==> src/rtl/wb_data_stage_if.sv <==
// MEM/WB boundary bundle: MEM-stage instruction fields in, write-back
// register-file / forwarding outputs back.
interface wb_data_stage_if #(
    parameter int unsigned XLEN  = 32,
    parameter int unsigned CNT_W = 32
);
    // MEM-stage side
    logic             in_valid;
    logic             stall;
    logic             flush;
    logic [5:0]       op;
    logic [1:0]       sel;
    logic             we;
    logic [4:0]       waddr;
    logic [XLEN-1:0]  dmdout;
    logic [XLEN-1:0]  aluout;
    logic [XLEN-1:0]  pc;
    logic [15:0]      imm;

    // WB-stage side
    logic             wb_valid;
    logic             rf_we;
    logic [4:0]       rf_waddr;
    logic [XLEN-1:0]  rf_wdata;
    logic             align_err;
    logic [CNT_W-1:0] wb_count;

    // Pipeline control / MEM stage drives the instruction, observes WB
    modport master (
        output in_valid, stall, flush, op, sel, we, waddr,
               dmdout, aluout, pc, imm,
        input  wb_valid, rf_we, rf_waddr, rf_wdata, align_err, wb_count
    );

    // The write-back stage itself
    modport slave (
        input  in_valid, stall, flush, op, sel, we, waddr,
               dmdout, aluout, pc, imm,
        output wb_valid, rf_we, rf_waddr, rf_wdata, align_err, wb_count
    );
endinterface

==> src/rtl/wb_data_stage.sv <==
// Write-back stage: registered MEM/WB boundary forming register-file write
// data from ALU result, sized/signed load data, link address or LUI value,
// with stall/flush control, load alignment checking and a saturating
// retired-write counter.
module wb_data_stage #(
    parameter int unsigned XLEN     = 32,
    parameter int unsigned LINK_OFF = 4,
    parameter int unsigned LINK_REG = 31,
    parameter int unsigned CNT_W    = 32
) (
    input  logic            clk,
    input  logic            rst,
    wb_data_stage_if.slave  bus
);

    typedef enum logic [5:0] {
        OP_JAL = 6'h03,
        OP_LUI = 6'h0F,
        OP_LB  = 6'h20,
        OP_LH  = 6'h21,
        OP_LW  = 6'h23,
        OP_LBU = 6'h24,
        OP_LHU = 6'h25
    } op_e;

    logic [7:0]      ld_byte;
    logic [15:0]     ld_half;
    logic            is_jal;
    logic            misaligned;
    logic [4:0]      dest;
    logic [XLEN-1:0] wdata_n;
    logic            rf_we_n;
    logic            align_n;

    // Extract the addressed byte and halfword from the little-endian word
    always_comb begin
        ld_byte = bus.dmdout[{bus.sel, 3'b000} +: 8];
        ld_half = bus.dmdout[{bus.sel[1], 4'b0000} +: 16];
    end

    // Form write data, destination and write enable for the MEM-stage instruction
    always_comb begin
        is_jal     = 1'b0;
        misaligned = 1'b0;
        wdata_n    = bus.aluout;
        case (bus.op)
            OP_LB:  wdata_n = {{(XLEN-8){ld_byte[7]}}, ld_byte};
            OP_LBU: wdata_n = {{(XLEN-8){1'b0}}, ld_byte};
            OP_LH: begin
                wdata_n    = {{(XLEN-16){ld_half[15]}}, ld_half};
                misaligned = bus.sel[0];
            end
            OP_LHU: begin
                wdata_n    = {{(XLEN-16){1'b0}}, ld_half};
                misaligned = bus.sel[0];
            end
            OP_LW: begin
                wdata_n    = bus.dmdout;
                misaligned = (bus.sel != 2'b00);
            end
            OP_JAL: begin
                wdata_n = bus.pc + XLEN'(LINK_OFF);
                is_jal  = 1'b1;
            end
            OP_LUI: wdata_n = {bus.imm, {(XLEN-16){1'b0}}};
            default: wdata_n = bus.aluout;
        endcase
        dest    = is_jal ? 5'(LINK_REG) : bus.waddr;
        rf_we_n = bus.in_valid & (bus.we | is_jal) & (dest != 5'd0) & ~misaligned;
        align_n = bus.in_valid & misaligned;
    end

    // WB pipeline register: flush kills, stall holds, otherwise capture
    always_ff @(posedge clk or posedge rst) begin
        if (rst) begin
            bus.wb_valid  <= 1'b0;
            bus.rf_we     <= 1'b0;
            bus.rf_waddr  <= '0;
            bus.rf_wdata  <= '0;
            bus.align_err <= 1'b0;
        end else if (bus.flush) begin
            bus.wb_valid  <= 1'b0;
            bus.rf_we     <= 1'b0;
            bus.align_err <= 1'b0;
        end else if (bus.stall) begin
            // Held instruction must not re-report its alignment fault
            bus.align_err <= 1'b0;
        end else begin
            bus.wb_valid  <= bus.in_valid;
            bus.rf_we     <= rf_we_n;
            bus.rf_waddr  <= dest;
            bus.rf_wdata  <= wdata_n;
            bus.align_err <= align_n;
        end
    end

    // Count captures that produce a register write, saturating at all-ones
    always_ff @(posedge clk or posedge rst) begin
        if (rst) begin
            bus.wb_count <= '0;
        end else if (!bus.flush && !bus.stall && rf_we_n && (bus.wb_count != '1)) begin
            bus.wb_count <= bus.wb_count + CNT_W'(1);
        end
    end

endmodule
==> src/flat_wrapper.sv <==
// flat-port wrapper written by rule: the top's interface ports become plain ports
module wb_data_stage_flat 
#(
    parameter int unsigned XLEN     = 32,
    parameter int unsigned LINK_OFF = 4,
    parameter int unsigned LINK_REG = 31,
    parameter int unsigned CNT_W    = 32
)
  (clk, rst, bus_in_valid, bus_stall, bus_flush, bus_op, bus_sel, bus_we, bus_waddr, bus_dmdout, bus_aluout, bus_pc, bus_imm, bus_wb_valid, bus_rf_we, bus_rf_waddr, bus_rf_wdata, bus_align_err, bus_wb_count);
  wb_data_stage_if #(.XLEN(XLEN), .CNT_W(CNT_W)) bus_i ();
  input  logic clk;
  input  logic rst;
  input wire logic [$bits(bus_i.in_valid)-1:0] bus_in_valid;
  input wire logic [$bits(bus_i.stall)-1:0] bus_stall;
  input wire logic [$bits(bus_i.flush)-1:0] bus_flush;
  input wire logic [$bits(bus_i.op)-1:0] bus_op;
  input wire logic [$bits(bus_i.sel)-1:0] bus_sel;
  input wire logic [$bits(bus_i.we)-1:0] bus_we;
  input wire logic [$bits(bus_i.waddr)-1:0] bus_waddr;
  input wire logic [$bits(bus_i.dmdout)-1:0] bus_dmdout;
  input wire logic [$bits(bus_i.aluout)-1:0] bus_aluout;
  input wire logic [$bits(bus_i.pc)-1:0] bus_pc;
  input wire logic [$bits(bus_i.imm)-1:0] bus_imm;
  output wire logic [$bits(bus_i.wb_valid)-1:0] bus_wb_valid;
  output wire logic [$bits(bus_i.rf_we)-1:0] bus_rf_we;
  output wire logic [$bits(bus_i.rf_waddr)-1:0] bus_rf_waddr;
  output wire logic [$bits(bus_i.rf_wdata)-1:0] bus_rf_wdata;
  output wire logic [$bits(bus_i.align_err)-1:0] bus_align_err;
  output wire logic [$bits(bus_i.wb_count)-1:0] bus_wb_count;
  assign bus_i.in_valid = bus_in_valid;
  assign bus_i.stall = bus_stall;
  assign bus_i.flush = bus_flush;
  assign bus_i.op = bus_op;
  assign bus_i.sel = bus_sel;
  assign bus_i.we = bus_we;
  assign bus_i.waddr = bus_waddr;
  assign bus_i.dmdout = bus_dmdout;
  assign bus_i.aluout = bus_aluout;
  assign bus_i.pc = bus_pc;
  assign bus_i.imm = bus_imm;
  assign bus_wb_valid = bus_i.wb_valid;
  assign bus_rf_we = bus_i.rf_we;
  assign bus_rf_waddr = bus_i.rf_waddr;
  assign bus_rf_wdata = bus_i.rf_wdata;
  assign bus_align_err = bus_i.align_err;
  assign bus_wb_count = bus_i.wb_count;
  wb_data_stage #(.XLEN(XLEN), .LINK_OFF(LINK_OFF), .LINK_REG(LINK_REG), .CNT_W(CNT_W)) u_core (.clk(clk), .rst(rst), .bus(bus_i));
endmodule
==> config.mk <==
export PLATFORM = asap7
export DESIGN_NAME = wb_data_stage_flat
export DESIGN_NICKNAME = d
export VERILOG_FILES = /design/src/rtl/wb_data_stage_if.sv /design/src/rtl/wb_data_stage.sv /design/src/flat_wrapper.sv
export SDC_FILE = /design/constraint.sdc
export NUM_CORES = 1
export LEC_CHECK = 0
export ABC_AREA = 1
export BUFFER_PORTS_ARGS = -buffer_cell BUFx4_ASAP7_75t_R
export CORE_UTILIZATION = 25
export CORNER = TC
export DETAILED_ROUTE_END_ITERATION = 10
export HOLD_SLACK_MARGIN = 8.0
export PLACE_DENSITY = 0.52
export SETUP_SLACK_MARGIN = 15.0
export SLEW_MARGIN = 20
export SYNTH_ARGS = -nofsm -noshare
export SYNTH_HDL_FRONTEND = slang
export SYNTH_SLANG_ARGS = --single-unit
export TNS_END_PERCENT = 50
==> constraint.sdc <==
# times in ps, capacitances in fF
create_clock -name clk -period 800 [get_ports clk]
set_clock_uncertainty 10 [all_clocks]
set_input_delay 0 -clock clk [delete_from_list [all_inputs] [get_ports clk]]
set_output_delay 0 -clock clk [all_outputs]
set_load 0.5 [all_outputs]
# Yosys cells after proc, flatten, opt, wreduce, memory -nomap -nowiden
# Cells that the tools add are included.
[totals] elab_cells=46 ff_bits=72
[classes] addsub=2 shifts=2 reduce_logical=9 bitwise=8 mux=10 eq_ne=9
[op_table] cell="case mux 32 bit (7 select lines)" n=1
[op_table] cell="adder 32 x 1 -> 32 bit, second input constant" n=1
[op_table] cell="adder 32 x 3 -> 32 bit, second input constant" n=1
[op_table] cell="!= test 32 bit, second input constant" n=1
[op_table] cell="indexed part select 32 x 6 -> 16 bit" n=1
[op_table] cell="indexed part select 32 x 6 -> 8 bit" n=1
[op_table] cell="== test 6 bit, second input constant" n=5
[op_table] cell="2-to-1 mux 1 bit" n=7
[op_table] cell="== test 6 x 2 -> 1 bit, second input constant" n=1
[op_table] cell="== test 6 x 4 -> 1 bit, second input constant" n=1
[op_table] cell="2-to-1 mux 5 bit" n=1
[op_table] cell="nonzero test 5 bit" n=1
[op_table] cell="bitwise AND 1 bit" n=4
[op_table] cell="logical AND 1 bit" n=3
[op_table] cell="inverter 1 bit" n=3
[op_table] cell="zero test 1 bit" n=2
[op_table] cell="!= test 2 x 1 -> 1 bit, second input constant" n=1
[op_table] cell="case mux 1 bit (2 select lines)" n=1
[op_table] cell="AND reduction 2 bit" n=1
[op_table] cell="nonzero test 2 bit" n=1
[op_table] cell="OR reduction 2 bit" n=1
[op_table] cell="OR 1 bit" n=1

# Longest topological paths before layout
# Gate-level depths: netlist of run 1.
[depth] ltp_word=8 ltp_mapped=10 ltp_nobuf=9

# Worst setup path after synthesis of run 1
# Ideal clock, no wire load.
[synth_path] path_kind="reg2reg" startpoint="register u_core.bus.wb_count[0] (netlist name)" endpoint="register u_core.bus.wb_count[27] (netlist name)" t_arrival_ps=262.5 required_ps=766.1 path_stages_with_launch=8 setup_ps=23.9 slack_ps=503.7 cell_sequence="DFFASRHQNx1 NOR2x2 NAND2x2 NOR2x1 NAND3x1 NOR3x1 XOR2x2 OAI21x1"
[synth_via] elab_chain_len=2 elab_cells_between_ends=3
[synth_lines] item="parallel branches: the longest is 2 deep, another holds adder 32 x 1 -> 32 bit"
# Several ways; the timed one is not identified.
# A chain may end at the register's enable or synchronous reset.

# Final worst setup path of run 1
[layout_path] startpoint="input port bus_op[5]" endpoint="register u_core.bus.wb_count[31] (netlist name)"
[layout_via] elab_chain_len=8 elab_cells_between_ends=16
[layout_lines] item="from (decl)" line_no="flat_wrapper.sv:16" text="input wire logic [$bits(bus_i.op)-1:0] bus_op;"
[layout_lines] item="== test 6 x 2 -> 1 bit" line_no="wb_data_stage.sv:46" text="case (bus.op)"
[layout_lines] item="2-to-1 mux 1 bit" line_no="wb_data_stage.sv:46"
[layout_lines] item="2-to-1 mux 5 bit / OR 1 bit (equally long branches)" line_no="wb_data_stage.sv:68, wb_data_stage.sv:69"
[layout_lines] item="nonzero test 5 bit / bitwise AND 1 bit (equally long branches)" line_no="wb_data_stage.sv:69" text="rf_we_n = bus.in_valid & (bus.we | is_jal) & (dest != 5'd0) & ~misaligned;"
[layout_lines] item="bitwise AND 1 bit" line_no="wb_data_stage.sv:69"
[layout_lines] item="bitwise AND 1 bit *" line_no="wb_data_stage.sv:69"
[layout_lines] item="logical AND 1 bit * (2 in a row)" line_no="wb_data_stage.sv:101" text="end else if (!bus.flush && !bus.stall && rf_we_n && (bus.wb_count != '1)) begin"
# Every way passes the cells marked *; elsewhere a longest branch is shown, timed or not.

==> results of run 1 <==
## layout make-up
type	instances	area, um^2	area share
Multi-Input combinational cell	638	70.3	0.456
Timing Repair Buffer	474	41.0	0.267
Sequential cell	72	27.3	0.177
Inverter	127	5.74	0.0373
Tap cell	152	4.43	0.0288
Tie cell	72	3.15	0.0205
Clock buffer	12	1.40	0.00909
Clock inverter	4	0.627	0.00407
## cells by family (layout without fill, tap and decap cells)
family | count (synthesis) | in the layout | share of synthesized area
AO/OA/AOI/OAI | 228 | 228 | 0.251
XOR/XNOR | 39 | 39 | 0.0588
buffers and inverters | 160 | 617 | 0.0829
flip-flops | 72 | 72 | 0.256
other | 1 | 72 | 0.000411
AND/OR/NAND/NOR | 371 | 371 | 0.351
## synthesized netlist by cell type
library cell / n
AOI21x1_ASAP7_75t_R: 38
AOI221x1_ASAP7_75t_R: 2
INVx3_ASAP7_75t_R: 2
XNOR2x2_ASAP7_75t_R: 3
INVx4_ASAP7_75t_R: 1
AO21x1_ASAP7_75t_R: 40
AND2x2_ASAP7_75t_R: 39
BUFx3_ASAP7_75t_R: 4
BUFx6f_ASAP7_75t_R: 6
AND2x4_ASAP7_75t_R: 1
AOI211x1_ASAP7_75t_R: 15
OAI22x1_ASAP7_75t_R: 1
NAND3x1_ASAP7_75t_R: 38
AOI22x1_ASAP7_75t_R: 13
TIEHIx1_ASAP7_75t_R: 1
OAI21x1_ASAP7_75t_R: 96
INVx1_ASAP7_75t_R: 119
BUFx2_ASAP7_75t_R: 22
AO32x1_ASAP7_75t_R: 2
INVx2_ASAP7_75t_R: 5
NOR3x1_ASAP7_75t_R: 10
AO22x1_ASAP7_75t_R: 3
NOR2x2_ASAP7_75t_R: 10
NAND3x2_ASAP7_75t_R: 1
AND4x1_ASAP7_75t_R: 10
AND3x1_ASAP7_75t_R: 24
OR4x1_ASAP7_75t_R: 3
NOR2x1_ASAP7_75t_R: 98
NAND2x2_ASAP7_75t_R: 6
OA21x2_ASAP7_75t_R: 18
OR3x1_ASAP7_75t_R: 8
BUFx12f_ASAP7_75t_R: 1
XOR2x2_ASAP7_75t_R: 36
DFFASRHQNx1_ASAP7_75t_R: 72
NAND2x1_ASAP7_75t_R: 123
## metal layers
metal  global-route usage  wire (um)  vias up
M2                  0.186       1320     5297
M7                      0          0        -
M3                  0.170       1720      507
M5                 0.0233        152        0
M6                      0          0        0
M4                 0.0270        292      133
M1                      -          -     3803
## per-stage QoR
step	worst slack, ps	area [um^2]	utilization	hold slack (ps)	std cells
after global routing	383	154	0.365	8.80	1551
after detailed placement	327	132	0.312	24.8	1266
after global placement	331	132	0.312	24.5	1266
final	399	154	0.365	9.61	1551
after CTS	407	153	0.361	-2.50	1539
after floorplan	504	110	-	-2.38	942
## registers in the layout, summed over array words and instances, names as in the netlist
signal / flops
u_core.bus.align_err: 1
u_core.bus.rf_waddr: 5
u_core.bus.rf_wdata: 32
u_core.bus.rf_we: 1
u_core.bus.wb_count: 32
u_core.bus.wb_valid: 1
## worst paths after layout
check	endpoint	slack, ps	depth (start not counted)
max	u_core.bus.wb_count[31]	399	10
min	u_core.bus.rf_wdata[5]	10	7
max reg2reg	u_core.bus.wb_count[0]	416	8
min reg2reg	u_core.bus.wb_count[31]	45	1
max in group asynchronous	u_core.bus.rf_waddr[0]	629	10
min in group asynchronous	u_core.bus.wb_count[31]	31	8
## tightest hold or removal path: cells and delay by family
family	cells	cell delay, ps
buffers and inverters	3	54
AO/OA/AOI/OAI	1	10
AND/OR/NAND/NOR	3	42
## power by group
| part | switching (W) | internal, W | total [W] |
|---|---|---|---|
| clock network | 0.0000471 | 0.0000351 | 0.0000822 |
| registers | 0.00000663 | 0.0000902 | 0.0000969 |
| logic | 0.0000645 | 0.0000789 | 0.000143 |
## timing repair
action / in CTS / in global routing
endpoints found under the setup margin: 0 / 0
setup buffers: 0 / 0
hold buffers: 257 / 10
endpoints found under the hold margin: 104 / 18
==> results.txt, run 1 <==
- The flow ran to the end, and the final reports show no timing, DRC or antenna violations.
- Traced cell by cell, the critical path runs through BUFx4 > INVx2 > NOR2x2 > AND3x1 > BUFx3 > AOI22x1 > NAND2x2 > INVx2 > NAND2x2 > OAI21x1.
- From left edge to right edge, the die measures 22.6 um.
- Aggregate negative setup slack: 0 ps
* Path class of the lowest-slack min-delay path: input pin to flip-flop
* Sequential-to-total area share from yosys stat: 0.256
- The share of synthesized area in the top cell type comes to 0.256.
- The H-tree generated during clock tree synthesis spans 3 levels.
- The slowest stage of the critical path belongs to the cell NAND2x2_ASAP7_75t_R.
* Overflow left after global routing: 0
- The critical path is of the input pin to flip-flop type.
- The worst setup path is captured at a flip-flop.
- For the pin with the worst max-slew slack, the measured transition is 216 ps.
* Overall fraction of global-route tracks in use: 0.0833
- Along the worst path, the maximum fanout reaches 33.
- Final routed DRC violation total: 0
- After detailed routing, the number of vias per cell comes to 6.28.
* Resized Gates After CTS: 0
- Hold wc startpoint: bus_dmdout[21]
- Number of warnings issued by yosys: 1
- Based on the critical path, the design can be clocked at up to 2490 MHz.
- Entering global routing, the biggest net connects 73 pins.
- Number of pins exceeding their max-slew limit in the final report: 0
- Input and output buffers added on the ports amount to 202.
- Via count: 9740
- Max-cap violations in this run came to 0.
- Counting the buffers created by CTS gives 9.
- Synth Instances: 871
- From synthesis to final layout, the design area changed by 44.7%.
* Setup repair after global routing missed its margin: false
- The synthesized netlist contains 35 unique library cells.
- The count of nets left with antenna violations once routing finished came out at 0.
* Number of global-route vias before repair: 9452
- Final hold vios: 0
- The synthesized design contains 72 register bits.
- Die outline area: 512 um^2
- Summed over all cells, the static leakage comes to 127 nW.
- Counting along the longest clock path gives a buffer depth of 2.
* Part of the cycle the worst path needs: 0.501
- Worst setup path startpoint: bus_op[5]
* Reg-to-reg startpoint: u_core.bus.wb_count[9]
- Number of inserted filler cells in the final layout: 2197
- Buffer and inverter count on the worst path: 4
- Buffer type at the clock tree root: BUFx4_ASAP7_75t_R
- Clock latency on the worst-skew pair, taken at its later pin, is 69 ps.
* NumNets Final: 1525
* Commonest cells after routing, fill and taps aside: BUFx2_ASAP7_75t_R (268), BUFx4_ASAP7_75t_R (211), NAND2x1_ASAP7_75t_R (123)
* Starting Density: 0.252
* Data arrival time of the critical path: 452 ps
* Final worst path period need: 401 ps
- HPWL reported at the end of detailed placement: 2.67 mm
- The design draws 0.000323 W.
* Number of endpoints failing setup at the final stage: 0
- In this design, the largest share of critical-path delay is due to simple AND/OR/NAND/NOR gates.
* Leading cell types by total area after synthesis: DFFASRHQNx1_ASAP7_75t_R (26%), OAI21x1_ASAP7_75t_R (11%), NAND2x1_ASAP7_75t_R (10%)
* Placer Congestion: 0.534
- IO Pins: 203
- Of the cells placed in the final design, the portion with a size suffix greater than 1 is 0.438.
- The synthesized design spends more area on one cell type than any other, namely DFFASRHQNx1_ASAP7_75t_R.
- Total power divided by cell area: 2100 nW/um^2
* Number of antenna cells inserted: 0
- Measured along the y axis, the die boundary spans 22.6 um.
* Critical Path Max Stage Delay: 98 ps
- The first global-routing pass estimated 5.24 mm of wire.
* Reg clk slew, reported paths: 29 ps
- The floorplan has 76 rows.
- First-pass detailed-route iteration total: 3
- STA classifies the critical path startpoint as an input pin.
- Headroom to the max-slew limit came out at 0.324.
- Across the VDD grid, the largest voltage drop is 0.000937 V.
* Post-detailed-route wirelength per cell: 2.25 um
* Commonest non-fill, non-tap cell in the layout: BUFx2_ASAP7_75t_R
* Initial drt markers: 142
* Area of the mapped netlist: 106 um^2
- Average cell area after synthesis: 0.122 um^2
- The core region is 422 um^2.
* Clock tree from TritonCTS: built
- Worst endpoint required time: 851 ps
* Clock sink count: 72
- Final Routed Wirelength: 3.48 mm
Note: power is estimated with default switching activity, not from simulation.
==> run 2, diff against run 1 <==
PLACE_DENSITY = 0.54   (was 0.52)
clock period = 330 ps   (was 800 ps; I/O delays follow)
==> run 2 against run 1 <==
Effect of this change: critical path depth is 4 higher; clock-buffer cell count unchanged; first-iteration DRC count is 16% lower; sequential power up 140%; power grew 140%; utilization increased by 0.80 points; final cell count is 2.5% higher; global-route usage about the same; combinational power rose to 2.5 times the previous value; critical path type unchanged; largest power group unchanged.
==> results.txt, run 2 (synthesis results as in run 1) <==
- The run finished with clean final reports.
* Most used cell along the critical path: BUFx2_ASAP7_75t_R
* Share of final-layout standard cells stronger than drive strength 1: 0.455 (+0.0166)
* Final worst path period need: 303 ps
* Reg-to-reg critical path endpoint: u_core.bus.wb_count[26]
- Number of global-route vias before repair: 9591 (+1.5%)
- The relative max-transition margin came to 0.575 (+0.251).
- The critical path arrival was 346 ps (-107 ps).
* Reg clk slew, reported paths: 28 ps (about the same)
- Depth of the worst register-to-register path: 9 (+1)
- The total negative slack is 0 ps (unchanged).
- Final Routed Wirelength: 3.48 mm (-0.11%)
- The number of buffers added on ports is 202 (unchanged).
- Placer Congestion: 0.565 (+5.8%)
- The number of placement rows came to 76 (unchanged).
- Area of the core: 422 um^2 (unchanged)
- The number of diodes was 0 (unchanged).
- Cell count after placement: 1290 (+1.9%)
* Clock sink count: 72 (unchanged)
* IO Pins: 203 (unchanged)
* Worst Setup Start Kind: input pin
* Total power divided by cell area: 5010 nW/um^2 (+140%)
- Reg-to-reg startpoint: u_core.bus.wb_count[11]
- The post-layout net count is 1564 (+2.6%).
- The final cell count without fillers was 1590 (+2.5%).
- Width of the die: 22.6 um (unchanged)
- The overall die area was 512 um^2 (unchanged).
- The worst setup slack before clock tree synthesis is 19.9 ps (-307 ps).
- Traced cell by cell, the critical path runs through BUFx2 > BUFx4 > INVx3 > NAND2x1 > AOI21x1 > INVx1 > AOI21x1 > NOR2x2 > INVx2 > AOI211x1 > BUFx2 > AOI21x1 > BUFx2 > BUFx2.
* Insertion delay of the later-clocked pin in the worst-skew pair: 71 ps (+2 ps)
* Setup slack of the worst register-to-register path: 30 ps (-386 ps)
* Setup repair after global routing missed its margin: false
- Detailed-routed wire length on M4: 290 um (-0.68%)
- Starting Density: 0.252 (unchanged)
- The part of the power in combinational logic came to 0.454 (+0.009).
- Slew at the pin closest to its max-slew limit: 136 ps (-80.4 ps)
- The number of H-tree levels is 3 (unchanged).
* Number of clock buffers inserted by TritonCTS: 9 (unchanged)
* Peak Freq: 3300 MHz
- Clock tree from TritonCTS: built
- Number of violations of the max-capacitance limit: 0 (unchanged)
* Path class of the lowest-slack min-delay path: input pin to flip-flop
- The number of slew-limit violations in the final report came to 0 (unchanged).
- Initial drt markers: 119 (-16%)
- Total M3 wirelength after detailed routing: 1.70 mm (-0.76%)
- The largest net degree at the start of global routing came to 73 (unchanged).
- Worst supply voltage drop on vdd: 0.00187 V (+99%)
* Master of the slowest instance on the critical path: INVx2_ASAP7_75t_R
- Critical path destination: u_core.bus.rf_wdata[22]
- The cell sitting at the root of the clock tree is a BUFx4_ASAP7_75t_R.
- Biggest regs: u_core.bus.rf_wdata x32, u_core.bus.wb_count x32, u_core.bus.rf_waddr x5
- Sw frac: 0.364 (-0.00281)
- The net switching power came to 0.000287 W (+140%).
- Post-detailed-route wirelength per cell: 2.19 um (-2.6%)
- The number of failing setup endpoints in the final timing report was 0 (unchanged).
* Commonest cells after routing, fill and taps aside: BUFx2_ASAP7_75t_R (279), BUFx4_ASAP7_75t_R (211), NAND2x1_ASAP7_75t_R (123)
- The first-pass GRT wire length was 5.26 mm (+0.50%).
- The post-route worst hold slack was 7.96 ps (-1.65 ps).
- Sum of routed wire segments on M2: 1.31 mm (-0.83%)
- HPWL reported at the end of detailed placement: 2.69 mm (+0.75%)
- The aggregate global routing overflow was 0 (unchanged).
- The overall die height was 22.6 um (unchanged).
* First-pass detailed-route iteration total: 4 (+1)
- Part of the power in registers: 0.296 (-0.004)
- The clock share of power was 0.250 (-0.005).
- The maximum buffer depth of the clock tree is 2 (unchanged).
- The biggest fanout along the worst timing path is 14 (-58%).
- Internal power: 0.000501 W (+150%)
- Final hold vios: 0 (unchanged)
* Total Power: 0.000788 W (+140%)
- The data required time at the worst endpoint is 373 ps (-479 ps).
* Post-DRT Antenna Nets: 0 (unchanged)
- STA classifies the critical path endpoint as a flip-flop.
* Synthesis-to-layout area growth: 47.8%
- Dividing the final minimum period by the clock period gives 0.919.
- Slack of the critical path: 26.7 ps (-372 ps)
- The total number of vias came to 9981 (+2.5%).
- Static Leakage: 134 nW (+5.3%)
* Critical Path Max Stage Delay: 43 ps (-55 ps)
- The critical path starts at bus_sel[0].
- The remaining design rule violation count came to 0 (unchanged).
* Commonest non-fill, non-tap cell in the layout: BUFx2_ASAP7_75t_R
- The critical path is of the input pin to flip-flop type.
- The overall global routing resource usage came to 0.0838 (+0.000489).
* Post-DR vias/cell: 6.28 (about the same)
==> run 2: cell types whose count changed in the layout (fill, tap and decap cells not counted), sizes merged <==
cell	before	now
BUF	486	525
==> run 2: repair_timing <==
action | CTS | global route
hold buffers | 263 | 15
endpoints found under the hold margin | 115 | 27
setup endpoints to repair | 0 | 22
setup buffers | 0 | 6
gates resized for setup | 0 | 2
==> run 2: worst min-delay path by stage <==
stage | depth (start not counted) | start | endpoint | slack [ps]
CTS | 7 | bus_dmdout[11] | u_core.bus.rf_wdata[11] | -8
global placement | 3 | bus_aluout[9] | u_core.bus.rf_wdata[9] | 24
finish | 6 | bus_stall | u_core.bus.align_err | 8
detailed placement | 3 | bus_aluout[15] | u_core.bus.rf_wdata[15] | 24
global route | 7 | bus_aluout[4] | u_core.bus.rf_wdata[4] | 8
floorplan | 2 | bus_aluout[9] | u_core.bus.rf_wdata[9] | -2
==> run 2: final cells by class <==
class / instances / area [um^2]
Clock inverter: 4 / 0.612
Multi-Input combinational cell: 638 / 70.5
Inverter: 127 / 5.74
Timing Repair Buffer: 513 / 44.2
Tap cell: 152 / 4.43
Fill cell: 2226 / 265
Clock buffer: 12 / 1.40
Sequential cell: 72 / 27.3
Tie cell: 72 / 3.15
==> run 2: power groups by stage <==
stage               Sequential, W  Clock [W]  Combinational [W]
floorplan                0.000239          0           0.000157
global placement         0.000241          0           0.000279
detailed placement       0.000241          0           0.000280
CTS                      0.000235   0.000202           0.000349
global route             0.000235   0.000212           0.000378
finish                   0.000233   0.000197           0.000358
==> run 2: routing by layer <==
layer,track usage,part of all wire
M2,0.184,0.38
M5,0.0296,0.050
M4,0.0260,0.083
M6,0,0
M3,0.169,0.49
M7,0,0
==> run 2: per-stage QoR <==
stage	util	instance area [um^2]
global placement	0.318	134
finish	0.373	157
detailed placement	0.318	134
global route	0.373	157
floorplan	-	110
CTS	0.368	156
==> run 2: worst max-delay path: cells and delay by family <==
family	cells	cell delay, ps
compound gates	4	81
simple gates	2	57
buf+inv	8	197
==> run 3, diff against run 2 <==
ABC_AREA = default   (was 1)
PLACE_DENSITY = 0.55   (was 0.54)
==> run 3 against run 2 <==
Effect of this change: the run now ends with negative setup slack unresolved; largest cell class unchanged; critical endpoint is now u_core.bus.wb_count[28]; maximum frequency fell by 12%; sequential share of layout area rose by 5.1 points; utilization rose by 2.0 points; hold slack improved by 3.7 ps.
==> results.txt, run 3 <==
- Result of the run: complete, but fails checks
- Violated checks: negative setup slack
- The area growth from synthesis to layout is 55.0%.
- The relative max-transition margin is 0.626 (+0.0510).
* Initial drt markers: 132 (+11%)
- The total chip power is 0.000751 W (-4.7%).
* Cell-by-cell listing of the critical path: OR5x2 > OR4x2 > BUFx3 > OR3x2 > OR3x1 > XNOR2x2
- The maximum clock frequency was 2910 MHz (-12%).
* Number of violations of the max-capacitance limit: 0 (unchanged)
- The clock share of power is 0.231 (-0.019).
* Clock sink count: 72 (unchanged)
- The internal power summed over all cells is 0.000511 W (+1.8%).
* IO Pins: 203 (unchanged)
- The number of detailed-routing iterations run before antenna repair came to 4 (unchanged).
- Synth Instances: 577 (-34%)
- The post-layout net count is 1167 (-25%).
- Net load switching power: 0.000241 W (-16%)
- Share of final-layout standard cells stronger than drive strength 1: 0.564 (+0.109)
* Setup repair after global routing missed its margin: true
- The routed length on M2 was 988 um (-25%).
- Final Routed Wirelength: 2.66 mm (-24%)
- The total cell area at the placement stage is 108 um^2 (-20%).
* Top flip-flop cell by instance count after synthesis: DFFASRHQNx1_ASAP7_75t_R
* Average cell area after synthesis: 0.136 um^2 (+11%)
- The post-synth design cell area came to 78.4 um^2 (-26%).
- The wire length on M3 is 1.26 mm (-26%).
* Cell variety after synth: 40 (+14%)
* Aggregate negative setup slack: -83.1 ps (-83.1 ps)
- Data arrival time of the critical path: 381 ps (+35 ps)
- For hold timing, the worst endpoint is u_core.bus.rf_wdata[11].
* Starting Density: 0.253 (+0.000999)
* Hold wc startpoint: bus_dmdout[11]
* Master of the slowest instance on the critical path: DFFASRHQNx1_ASAP7_75t_R
- The worst path setup slack after routing is -13.4 ps (-40.1 ps).
- The largest registers in the layout are u_core.bus.rf_wdata x32, u_core.bus.wb_count x32, u_core.bus.rf_waddr x5.
- The number of warnings reported in the yosys synthesis log came to 1 (unchanged).
* Number of inserted filler cells in the final layout: 1662 (-25%)
* Endpoint class of the critical path: flip-flop
- The biggest fanout along the worst timing path was 8 (-6).
* Final Cell Area: 122 um^2 (-23%)
- The tree is rooted in a BUFx4_ASAP7_75t_R.
- The largest net degree at the start of global routing was 52 (-29%).
- DFFASRHQNx1_ASAP7_75t_R takes more of the synthesized area than any other cell.
- Number of antenna cells inserted: 0 (unchanged)
- Sw frac: 0.320 (-0.0435)
- Sequential-to-total area share from yosys stat: 0.348 (+0.0915)
- The antenna violation net count after detailed routing is 0 (unchanged).
- The final RePlAce weighted congestion is 0.567 (+0.34%).
- The share of async-settable or async-resettable flops after synthesis came to 1.00 (unchanged).
- Part of the power in registers: 0.345 (+0.049)
- The horizontal die dimension is 19.7 um (-13%).
- The number of stages on the worst hold path came to 4 (-2).
- Path class of the lowest-slack min-delay path: input pin to flip-flop
- The flop-to-flop setup slack came to -13 ps (-43 ps).
* Commonest cells after routing, fill and taps aside: BUFx4_ASAP7_75t_R (211), BUFx2_ASAP7_75t_R (151), INVx1_ASAP7_75t_R (89)
* Insertion delay of the later-clocked pin in the worst-skew pair: 67 ps (-4 ps)
- Final worst path period need: 343 ps (+40.1 ps)
- Critical Path Max Stage Delay: 64 ps (+21 ps)
* Combinational share of power: 0.424 (-0.030)
- The endpoint identified for the worst register-to-register timing path is u_core.bus.wb_count[28].
- Number of global-route vias before repair: 7170 (-25%)
- Die outline area: 389 um^2 (-24%)
* Row cnt: 65 (-14%)
- The total number of vias is 7683 (-23%).
* Topmost layer with routed signal wires: M5
- Final hold vios: 0 (unchanged)
* Post-detailed-route wirelength per cell: 2.27 um (+3.7%)
- The maximum buffer depth of the clock tree came to 2 (unchanged).
* Total power divided by cell area: 6180 nW/um^2 (+23%)
- The actual transition at the worst max-transition pin was 120 ps (-16.3 ps).
* Number of H-tree levels: 3 (unchanged)
- The number of slew-limit violations in the final report was 0 (unchanged).
- TritonCTS built the clock tree.
- Static Leakage: 105 nW (-21%)
* DIE HEIGHT: 19.7 um (-13%)
- Post-DR vias/cell: 6.56 (+4.5%)
- Depth of the worst register-to-register path: 6 (-3)
- Number of endpoints failing setup at the final stage: 10 (+10)
- Part of the cycle the worst path needs: 1.04 (+0.122)
* Flops & latches, synth: 72 (unchanged)
- Leading cell types by count after synthesis: INVx1_ASAP7_75t_R (90), DFFASRHQNx1_ASAP7_75t_R (72), OR3x1_ASAP7_75t_R (47)
- The TritonCTS buffer count was 9 (unchanged).
* Worst hold slack: 11.7 ps (+3.70 ps)
- The maximum resistive drop on vdd came to 0.00195 V (+4.4%).
- Leaving out fill and tap cells, the most frequent cell in the layout is BUFx4_ASAP7_75t_R.
* Reg clk slew, reported paths: 27 ps (about the same)
- The share of the synthesized area in the top cell type was 0.348 (+0.0915).
* Area of the core: 310 um^2 (-27%)
* Detailed-routed wire length on M4: 304 um (+4.8%)
- Final routed DRC violation total: 0 (unchanged)
* Leading cell type by number of instances after synthesis: INVx1_ASAP7_75t_R
- After synthesis, the cell types taking the most area are DFFASRHQNx1_ASAP7_75t_R (35%), OR3x1_ASAP7_75t_R (5.2%), INVx1_ASAP7_75t_R (5.0%).
- Worst Setup Start Kind: flip-flop
* PortBufs: 202 (unchanged)
- Crit path kind: flip-flop to flip-flop
- The worst setup slack before clock tree synthesis is -24.4 ps (-44.4 ps).
* HPWL reported at the end of detailed placement: 2.07 mm (-23%)
- Global-route wire length before repair: 3.97 mm (-25%)
- Reg-to-reg startpoint: u_core.bus.wb_count[4]
- The aggregate global routing overflow is 0 (unchanged).
- The overall global routing resource usage was 0.0826 (-0.00116).
- The data required time at the worst endpoint came to 368 ps (-5 ps).
[run 3: cell families after synthesis]
logic type             after synthesis  share of synthesized area
flip-flops                          72                      0.348
buffers and inverters              122                     0.0831
AO/OA/AOI/OAI                      129                      0.210
XOR/XNOR                            56                      0.117
AND/OR/NAND/NOR                    197                      0.241
other                                1                   0.000558
[run 3: repair_timing]
| action | CTS | global route |
|---|---|---|
| pin swaps | 23 | 22 |
| setup buffers | 3 | 6 |
| endpoints found under the hold margin | 61 | 1 |
| gates resized for setup | 4 | 7 |
| setup endpoints to repair | 31 | 30 |
| cloned | 1 | 1 |
| hold buffers | 150 | 1 |
[run 3: cell type report]
| class | instances | area [um^2] | share of cell area |
|---|---|---|---|
| timing repair buffer | 408 | 36.8 | 0.303 |
| tie | 72 | 3.15 | 0.0259 |
| inverter | 90 | 3.95 | 0.0325 |
| tap | 130 | 3.79 | 0.0312 |
| clock inverter | 6 | 0.525 | 0.00432 |
| multi-input combinational | 383 | 45.0 | 0.370 |
| clock buffer | 10 | 1.09 | 0.00899 |
| sequential | 72 | 27.3 | 0.224 |
[run 3: critical path, delay by kind of cell (launching register included)]
family	cells	cell delay [ps]
flops	1	64
simple gates	4	194
xor+xnor	1	30
buf+inv	1	25
[run 3: worst max-delay path by stage]
stage,from,end,depth (start not counted)
detailed placement,u_core.bus.wb_count[4],u_core.bus.wb_count[30],7
CTS,u_core.bus.wb_count[0],u_core.bus.wb_count[30],7
global placement,u_core.bus.wb_count[4],u_core.bus.wb_count[6],7
floorplan,u_core.bus.wb_count[2],u_core.bus.wb_count[30],7
global route,u_core.bus.wb_count[4],u_core.bus.wb_count[26],6
finish,u_core.bus.wb_count[4],u_core.bus.wb_count[28],6
[run 3: metrics by stage]
stage | std cells | util
global placement | 993 | 0.347
global route | 1171 | 0.392
floorplan | 648 | -
detailed placement | 993 | 0.347
CTS | 1163 | 0.389
finish | 1171 | 0.392
[run 3: per-layer routing]
metal	track usage	up-vias
M1	-	2894
M2	0.182	4210
M3	0.165	472
M4	0.0370	107
M5	0.0184	0
M6	0	0
M7	0	-
[run 3: power by group through the flow]
stage	clock, W	sequential (W)	combinational, W
4_1_cts	0.000177	0.000259	0.000314
3_5_place_dp	0	0.000266	0.000272
6_report	0.000174	0.000259	0.000319
3_3_place_gp	0	0.000265	0.000272
2_1_floorplan	0	0.000270	0.000125
5_1_grt	0.000184	0.000261	0.000334
